**src/rtl/fetch_unit_pkg.sv**
```systemverilog
// +----------------------------------------------------------------------------+
// | fetch_unit_pkg : shared PCSrc encodings, fetch FSM states, core opcodes     |
// | Rev 1.0                                                                     |
// +----------------------------------------------------------------------------+
`default_nettype none

package fetch_unit_pkg;

  localparam logic [1:0] PC_SEQ = 2'b00;
  localparam logic [1:0] PC_BR  = 2'b01;
  localparam logic [1:0] PC_REG = 2'b10;
  localparam logic [1:0] PC_JMP = 2'b11;

  typedef enum logic [2:0] {
    ST_IDLE  = 3'd0,
    ST_REQ   = 3'd1,
    ST_READY = 3'd2,
`ifdef PC_ALIGN_CHECK_EN
    ST_FAULT = 3'd4,
`endif
    ST_HALT  = 3'd3
  } fetch_state_t;

  localparam logic [5:0] OP_RTYPE = 6'b000000;
  localparam logic [5:0] OP_ADDI  = 6'b000001;
  localparam logic [5:0] OP_ORI   = 6'b010000;
  localparam logic [5:0] OP_SW    = 6'b100110;
  localparam logic [5:0] OP_LW    = 6'b100111;
  localparam logic [5:0] OP_BEQ   = 6'b110000;
  localparam logic [5:0] OP_J     = 6'b111000;
  localparam logic [5:0] OP_JR    = 6'b111001;
  localparam logic [5:0] OP_JAL   = 6'b111010;
  localparam logic [5:0] OP_HALT  = 6'b111111;

  function automatic logic [5:0] get_opcode(input logic [31:0] instr);
    return instr[31:26];
  endfunction

endpackage

`default_nettype wire

```
**src/rtl/fetch_next_pc.sv**
```systemverilog
// +----------------------------------------------------------------------------+
// | fetch_next_pc : combinational next-PC selection (seq / branch / jr / jump)  |
// | Rev 1.0                                                                     |
// +----------------------------------------------------------------------------+
`default_nettype none

module fetch_next_pc
  import fetch_unit_pkg::*;
(
  input  logic [31:0] i_pc,
  input  logic [25:0] i_instr_index,
  input  logic [1:0]  i_pc_src,
  input  logic [31:0] i_imm_ext,
  input  logic [31:0] i_rs_data,
  output logic [31:0] o_pc_plus4,
  output logic [31:0] o_next_pc
);

  logic [31:0] w_branch_target;

  assign o_pc_plus4      = i_pc + 32'd4;
  // Branch offset is in words; arithmetic wraps modulo 2^32.
  assign w_branch_target = o_pc_plus4 + (i_imm_ext << 2);

  always_comb begin
    o_next_pc = o_pc_plus4;
    case (i_pc_src)
      PC_SEQ:  o_next_pc = o_pc_plus4;
      PC_BR:   o_next_pc = w_branch_target;
      PC_REG:  o_next_pc = i_rs_data;
      PC_JMP:  o_next_pc = {o_pc_plus4[31:28], i_instr_index, 2'b00};
      default: o_next_pc = o_pc_plus4;
    endcase
  end

endmodule

`default_nettype wire

```
**src/rtl/fetch_unit.sv**
```systemverilog
// +----------------------------------------------------------------------------+
// | fetch_unit : IF stage - PC, req/ack instruction fetch, fetch buffer and IR  |
// | Optional feature macro: PC_ALIGN_CHECK_EN (misaligned-PC fault)             |
// | Rev 1.0                                                                     |
// +----------------------------------------------------------------------------+
`default_nettype none

module fetch_unit
  import fetch_unit_pkg::*;
#(
  parameter logic [31:0] RESET_PC    = 32'h0000_0000,
  parameter logic [5:0]  HALT_OPCODE = OP_HALT
) (
  input  logic        clk,
  input  logic        rst,
  input  logic        PCWre,
  input  logic        IRWre,
  input  logic [1:0]  PCSrc,
  input  logic [31:0] imm_ext,
  input  logic [31:0] rs_data,
  output logic        im_req,
  output logic [31:0] im_addr,
  input  logic        im_ack,
  input  logic [31:0] im_rdata,
  output logic [31:0] pc,
  output logic [31:0] pc_plus4,
  output logic [31:0] ir,
  output logic [5:0]  opcode,
  output logic        fetch_busy,
`ifdef PC_ALIGN_CHECK_EN
  output logic        misalign_fault,
`endif
  output logic        halted
);

  fetch_state_t r_state;
  logic [31:0]  r_pc;
  logic [31:0]  r_ir;
  logic [31:0]  r_fbuf;
  logic         r_fvalid;
  logic         r_im_req;
  logic         r_halted;
  logic [31:0]  w_next_pc;
`ifdef PC_ALIGN_CHECK_EN
  logic         r_misalign;
`endif

  fetch_next_pc u_next_pc (
    .i_pc          (r_pc),
    .i_instr_index (r_ir[25:0]),
    .i_pc_src      (PCSrc),
    .i_imm_ext     (imm_ext),
    .i_rs_data     (rs_data),
    .o_pc_plus4    (pc_plus4),
    .o_next_pc     (w_next_pc)
  );

  always_ff @(posedge clk or negedge rst) begin
    if (!rst) begin
      r_state  <= ST_IDLE;
      r_pc     <= RESET_PC;
      r_ir     <= 32'h0;
      r_fbuf   <= 32'h0;
      r_fvalid <= 1'b0;
      r_im_req <= 1'b0;
      r_halted <= 1'b0;
`ifdef PC_ALIGN_CHECK_EN
      r_misalign <= 1'b0;
`endif
    end else begin
      case (r_state)
        ST_IDLE: begin
          r_im_req <= 1'b1;
          r_state  <= ST_REQ;
        end
        // PCWre is deliberately not looked at here: an ack wins over it.
        ST_REQ: begin
          if (im_ack) begin
            r_fbuf   <= im_rdata;
            r_fvalid <= 1'b1;
            r_im_req <= 1'b0;
            r_state  <= ST_READY;
          end
        end
        ST_READY: begin
          if (PCWre) begin
            r_pc     <= w_next_pc;
            r_fvalid <= 1'b0;
`ifdef PC_ALIGN_CHECK_EN
            if (w_next_pc[1:0] != 2'b00) begin
              r_misalign <= 1'b1;
              r_state    <= ST_FAULT;
            end else begin
              r_im_req <= 1'b1;
              r_state  <= ST_REQ;
            end
`else
            r_im_req <= 1'b1;
            r_state  <= ST_REQ;
`endif
          end
        end
        default: ;
      endcase

      // Loading the halt word overrides any state change made above.
      if (IRWre && r_fvalid) begin
        r_ir <= r_fbuf;
        if (get_opcode(r_fbuf) == HALT_OPCODE) begin
          r_halted <= 1'b1;
          r_im_req <= 1'b0;
          r_state  <= ST_HALT;
        end
      end
    end
  end

  assign im_req     = r_im_req;
  assign im_addr    = r_pc;
  assign pc         = r_pc;
  assign ir         = r_ir;
  assign opcode     = get_opcode(r_ir);
  assign fetch_busy = ~r_fvalid;
  assign halted     = r_halted;
`ifdef PC_ALIGN_CHECK_EN
  assign misalign_fault = r_misalign;
`endif

endmodule

`default_nettype wire
```
**config.mk**
```make
export PLATFORM = asap7
export DESIGN_NAME = fetch_unit
export DESIGN_NICKNAME = d
export VERILOG_FILES = /design/src/rtl/fetch_unit_pkg.sv /design/src/rtl/fetch_next_pc.sv /design/src/rtl/fetch_unit.sv
export SDC_FILE = /design/constraint.sdc
export NUM_CORES = 1
export LEC_CHECK = 0
export BUFFER_PORTS_ARGS = -buffer_cell BUFx2_ASAP7_75t_R
export CORE_UTILIZATION = 32
export CORNER = BC
export CTS_CLUSTER_DIAMETER = 20
export CTS_CLUSTER_SIZE = 10
export DETAILED_ROUTE_END_ITERATION = 8
export MAX_ROUTING_LAYER = M5
export PLACE_DENSITY = 0.53
export SLEW_MARGIN = 20
export SYNTH_ARGS = -nofsm -noshare
export SYNTH_HDL_FRONTEND = slang
export SYNTH_SLANG_ARGS = --single-unit
```
**constraint.sdc**
```tcl
# times in ps, capacitances in fF
create_clock -name clk -period 380 [get_ports clk]
set_input_delay 76 -clock clk [delete_from_list [all_inputs] [get_ports clk]]
set_output_delay 76 -clock clk [all_outputs]
set_load 2 [all_outputs]
```
Word level (Yosys, flattened, before mapping)
Index checks and enable logic that the tools add are counted.
- input bits: 103
- register bits after elaboration: 102
- output and inout bits: 137
- logic and storage cells: 40
- memory bits (writable): 0
- memories: 0
- latch bits: 0
- ROM bits: 0
- equal/unequal tests: 8
- multiply operators: 0
- reductions and logical operators: 8
- bitwise logic cells: 1
- shift operators: 0
- multiplexer cells: 14
- $add $sub $neg: 2
- divide/modulo/power cells: 0
- magnitude comparators: 0
- operator list (operator ; count):
    $pmux W32 S4 ; 1
    $add A32 B3 Y32 const B ; 1
    $add A32 B32 Y32 ; 1
    $mux W3 ; 4
    $pmux W3 S3 ; 1
    $eq A6 B6 Y1 const B ; 1
    $mux W1 ; 6
    $reduce_and A2 Y1 ; 3
    $eq A2 B2 Y1 const B ; 2
    $ne A2 B2 Y1 const B ; 2
    $eq A3 B1 Y1 const B ; 1
    $eq A3 B2 Y1 const B ; 1
    $logic_not A3 Y1 ; 1
    $pmux W1 S3 ; 1
    $reduce_and A3 Y1 ; 1
    $eq A2 B1 Y1 const B ; 1
    $logic_not A2 Y1 ; 1
    $pmux W1 S2 ; 1
    $reduce_bool A2 Y1 ; 1
    $logic_and A1 B1 Y1 ; 1
    $not A1 Y1 ; 1

Depth between registers and ports, before layout
- word-level depth: 4
- depth in mapped cells: 16

Cells and area by module
A second synthesis with hierarchy kept.
- cells, all modules: 1121
- area total of the unflattened synthesis: 137.941 µm²
- modules (own cells, without submodules) (module ; seq. area each (µm²) ; area each (µm²) ; cells an instance ; times used):
    fetch_unit ; 38.666 ; 70.655 ; 494 ; 1
    fetch_next_pc ; 0.000 ; 67.287 ; 627 ; 1

Worst setup path before layout
OpenSTA, ideal clock, no wires.
- path kind: register to register
- start point: reg r_pc[2] (netlist: im_addr[2])
- end point: reg r_pc[31] (netlist: im_addr[31])
- data arrival time: 392.3 ps
- data required time: 365.2 ps
- path slack: -27.1 ps
- cell stages (with the launch flop): 15
- path buffers: 2
- period minus slack after synthesis: 407.1 ps
- cell sequence: DFFASRHQNx1 > BUFx3 > OR5x1 > OR3x2 > OR4x1 > OR4x1 > BUFx6f > OR3x1 > OR2x2 > XNOR2x2 > XOR2x2 > AND3x1 > AO21x1 > OR3x1 > AND3x2
- word-level cells in the longest chain between the ends: 3
- ends and longest elaborated chain (item ; RTL line ; source):
    start: declaration ; fetch_unit.sv:37 ; logic [31:0] r_pc;
    start signal: assignment ; fetch_unit.sv:87 ; r_pc <= w_next_pc;
    $add A32 B3 Y32 ; fetch_next_pc.sv:21 ; assign o_pc_plus4 = i_pc + 32'd4;
    via pc_plus4[30] ; fetch_unit.sv:26 ; output logic [31:0] pc_plus4,
    $add A32 B32 Y32 ; fetch_next_pc.sv:23 ; assign w_branch_target = o_pc_plus4 + (i_imm_ext << 2);
    $pmux W32 S4 ; fetch_next_pc.sv:27 ; case (i_pc_src)
The timed path passes the listed nets, and every way through them passes these cells.
A chain may end at the register's enable or synchronous reset.

Worst setup path after layout
- start point: reg r_pc[10] (netlist: im_addr[10])
- end point: reg r_pc[31] (netlist: im_addr[31])
- word-level cells in the longest chain between the ends: 3
- ends and longest elaborated chain (item ; RTL line):
    $add A32 B3 Y32 * ; fetch_next_pc.sv:21
    $add A32 B32 Y32 ; fetch_next_pc.sv:23
    $pmux W32 S4 * ; fetch_next_pc.sv:27
Mark *: on every way between the ends. The rest lies on a longest branch, timed or not.

==> flow_summary.ini <==
[outcome]
status = finished, violations left
violations = setup timing

[synth]
synth_top_area_share_pct = 31.7
syn_inst = 940
synth.ff_latch_count = 102
synth_top_flop_cell = DFFASRHQNx1
synthArstFlopShare_pct = 100
synth_area_per_cell_um2 = 0.130
synth_warnings = 1
ys_top_cells_by_area = DFFASRHQNx1 32%, XNOR2x2 8.4%, AO21x1 6.4%
syn-cell-area_um2 = 122
synth-seq-area-share_pct = 31.7
yosys.area.top_type = DFFASRHQNx1
ys_types = 42

[sta]
fin_crit_sh_pct = 104
rsz0062_at_grt = yes
finalMaxSlewViolations = 0
fmax_ghz = 2.53
relSlewSlack_pct = 56.9
setup_viol = 14
finClkSkew_ps = 4.90
max_slew.worst_pin.slew_ps = 138
min_period_ps = 395
tns_ps = -114
hold_viol = 0
setup_ws_ps = -15.0

[clock_network]
ctsHoldBuffers = 0
cts.sinks = 102
clockBufferDepth = 2
root_buffer = BUFx4
cts_buffers = 9
tritoncts = built
clk_pin_slew_ps = 26
htree_levels = 3
clkLatencyLatePin_ps = 53

[critical_path]
end_kind = flip-flop
crit_arrival_ps = 435
rrSetupSlack_ps = -15
critPathMaxFanout = 7
required_ps = 420
ff2ff_path_depth = 15
crit_type = reg2reg
crit_path_start_kind = flip-flop

[global_routing]
track_usage_pct = 11.9
grt_overflow = 0
grt_max_degree = 43
grt_pass1_vias = 9227
grt_pass1_wl_um = 5220

[route]
postRouteAntennaNets = 0
dr_wl_m3_um = 1640
wl_um = 3550
dr_wl_m4_um = 284
dr_total_vias = 10000
drc = 0
drt-initial-drc-count = 93
wl_per_cell_um = 2.46
firstDrtPassIters = 5
m2_length_um = 1480
vias_per_cell = 6.95

[hold_path]
hp-class = in2reg
min_delay_path_depth = 2

[power_and_ir_drop]
power.leakage_nw = 108
ir_drop_uv = 1900
p_per_area_nw_per_um2 = 4820

[finish]
finalNetCount = 1395
area_growth_syn_to_layout_pct = 24.7
antenna_cells = 0
final_cells = 1440
final_cell_mix = 232 x BUFx2, 102 x DFFASRHQNx1, 102 x TIEHIx1
final_common_cell = BUFx2
drive_gt1_share_pct = 46.0

[placed_design]
gp_congestion = 0.620
hpwl_um = 2750
io_buffers = 237
place_inst = 1401

[die]
rows = 72
die-area_um2 = 464
io_pins = 240
start_util_pct = 32.2
die_w_um = 21.5
core_area_um2 = 379
chipHeight_um = 21.5

[flow_run]
drv_cap = 0
-- critical path: stages (launching register included) --
cell	delay (ps)
DFFASRHQNx1	48
OR5x1	40
OR3x2	28
BUFx3	16
BUFx3	16
OR4x2	42
XNOR2x2	25
MAJx2	23
AO21x1	19
AO221x1	21
AO21x1	19
AO221x1	28
BUFx3	17
AOI21x1	7
OR3x1	12
AND3x2	19
-- cell usage after synthesis (2+ instances only) --
| cell | number |
|---|---|
| DFFASRHQNx1 | 102 |
| INVx1 | 100 |
| AO21x1 | 90 |
| BUFx2 | 84 |
| AND2x2 | 64 |
| XNOR2x2 | 64 |
| AOI21x1 | 61 |
| AND3x1 | 59 |
| NOR2x1 | 45 |
| NAND2x1 | 41 |
| XOR2x2 | 25 |
| MAJx2 | 24 |
| OR3x1 | 23 |
| OA21x2 | 20 |
| OR2x2 | 17 |
| OR4x1 | 14 |
| AND4x1 | 12 |
| OA211x2 | 12 |
| AO221x1 | 11 |
| OA222x2 | 11 |
| NOR3x1 | 7 |
| OAI21x1 | 6 |
| AO22x1 | 5 |
| AOI211x1 | 5 |
| AOI22x1 | 5 |
| AO31x2 | 4 |
| AOI221x1 | 4 |
| OR5x1 | 4 |
| AO32x1 | 3 |
| OA22x2 | 3 |
| BUFx3 | 2 |
| BUFx6f | 2 |
| OAI22x1 | 2 |
-- per-layer routing --
metal	vias to the layer above	part of all wire (%)	GRT usage, %
M1	3766	-	-
M5	0	4.0	2.35
M2	5547	42	22.1
M7	-	0	-
M4	143	8.0	2.67
M6	0	0	-
M3	545	46	17.6
-- area by class of cell --
| type | count | area, µm² |
|---|---|---|
| Clock buffer | 9 | 0.919 |
| Fill cell | 2012 | 227 |
| Multi-Input combinational cell | 649 | 72.9 |
| Tie cell | 102 | 4.46 |
| Tap cell | 144 | 4.20 |
| Timing Repair Buffer | 327 | 25.6 |
| Clock inverter | 7 | 1.14 |
| Inverter | 100 | 4.37 |
| Sequential cell | 102 | 38.7 |
-- path summary, 6_finish.rpt --
check | start | endpoint
worst max-delay path | im_addr[10]$_DFFE_PN0P_ | im_addr[31]$_DFFE_PN0P_
worst min-delay path | im_rdata[14] | r_fbuf[14]$_DFFE_PN0P_
worst max register to register | im_addr[10]$_DFFE_PN0P_ | im_addr[31]$_DFFE_PN0P_
worst min register to register | halted$_DFFE_PN0P_ | halted$_DFFE_PN0P_
max in group asynchronous | rst | ir[19]$_DFFE_PN0P_
min in group asynchronous | rst | im_addr[24]$_DFFE_PN0P_
-- power by group --
group          switching, mW  internal (mW)  total (mW)
logic                 0.0894         0.0871       0.177
clock network          0.164         0.0741       0.238
registers                  0          0.320       0.320
total                  0.253          0.481       0.734
-- flip-flops by register name, indices dropped and copies added (netlist names) --
name / cells
r_fbuf: 32
im_addr: 32
r_fvalid: 1
r_state: 3
halted: 1
im_req: 1
ir: 32
-- timing repair --
item / 4_1_cts / 5_1_grt
pin swaps: 20 / 19
setup buffers: 20 / 5
gates cloned: 0 / 0
endpoints found under the setup margin: 16 / 24
resized for setup: 10 / 8
-- stage by stage --
stage | instance area, µm² | setup WS (ps) | hold WS (ps) | total power [mW] | util, %
final | 152 | -15.0 | 32.3 | 0.734 | 40.2
after floorplan | 127 | -25.2 | 36.0 | 0.450 | -
after global routing | 152 | -25.6 | 27.1 | 0.761 | 40.2
after global placement | 147 | -28.4 | 37.5 | 0.504 | 38.9
after CTS | 151 | -19.6 | 28.4 | 0.740 | 40.0
after detailed placement | 147 | -27.8 | 37.6 | 0.504 | 38.9
-- kinds of logic (layout without fill, tap and decap cells) --
logic type	Yosys count	after routing	share of synthesized area [%]
fa+ha+maj	25	25	2.75
other cells	1	102	0.0358
flops	102	102	31.7
compound gates	244	244	23.0
simple gates	290	290	21.7
buf+inv	188	443	8.98
xor+xnor	90	90	11.8
No activity file was read; power rests on OpenSTA's default activity.
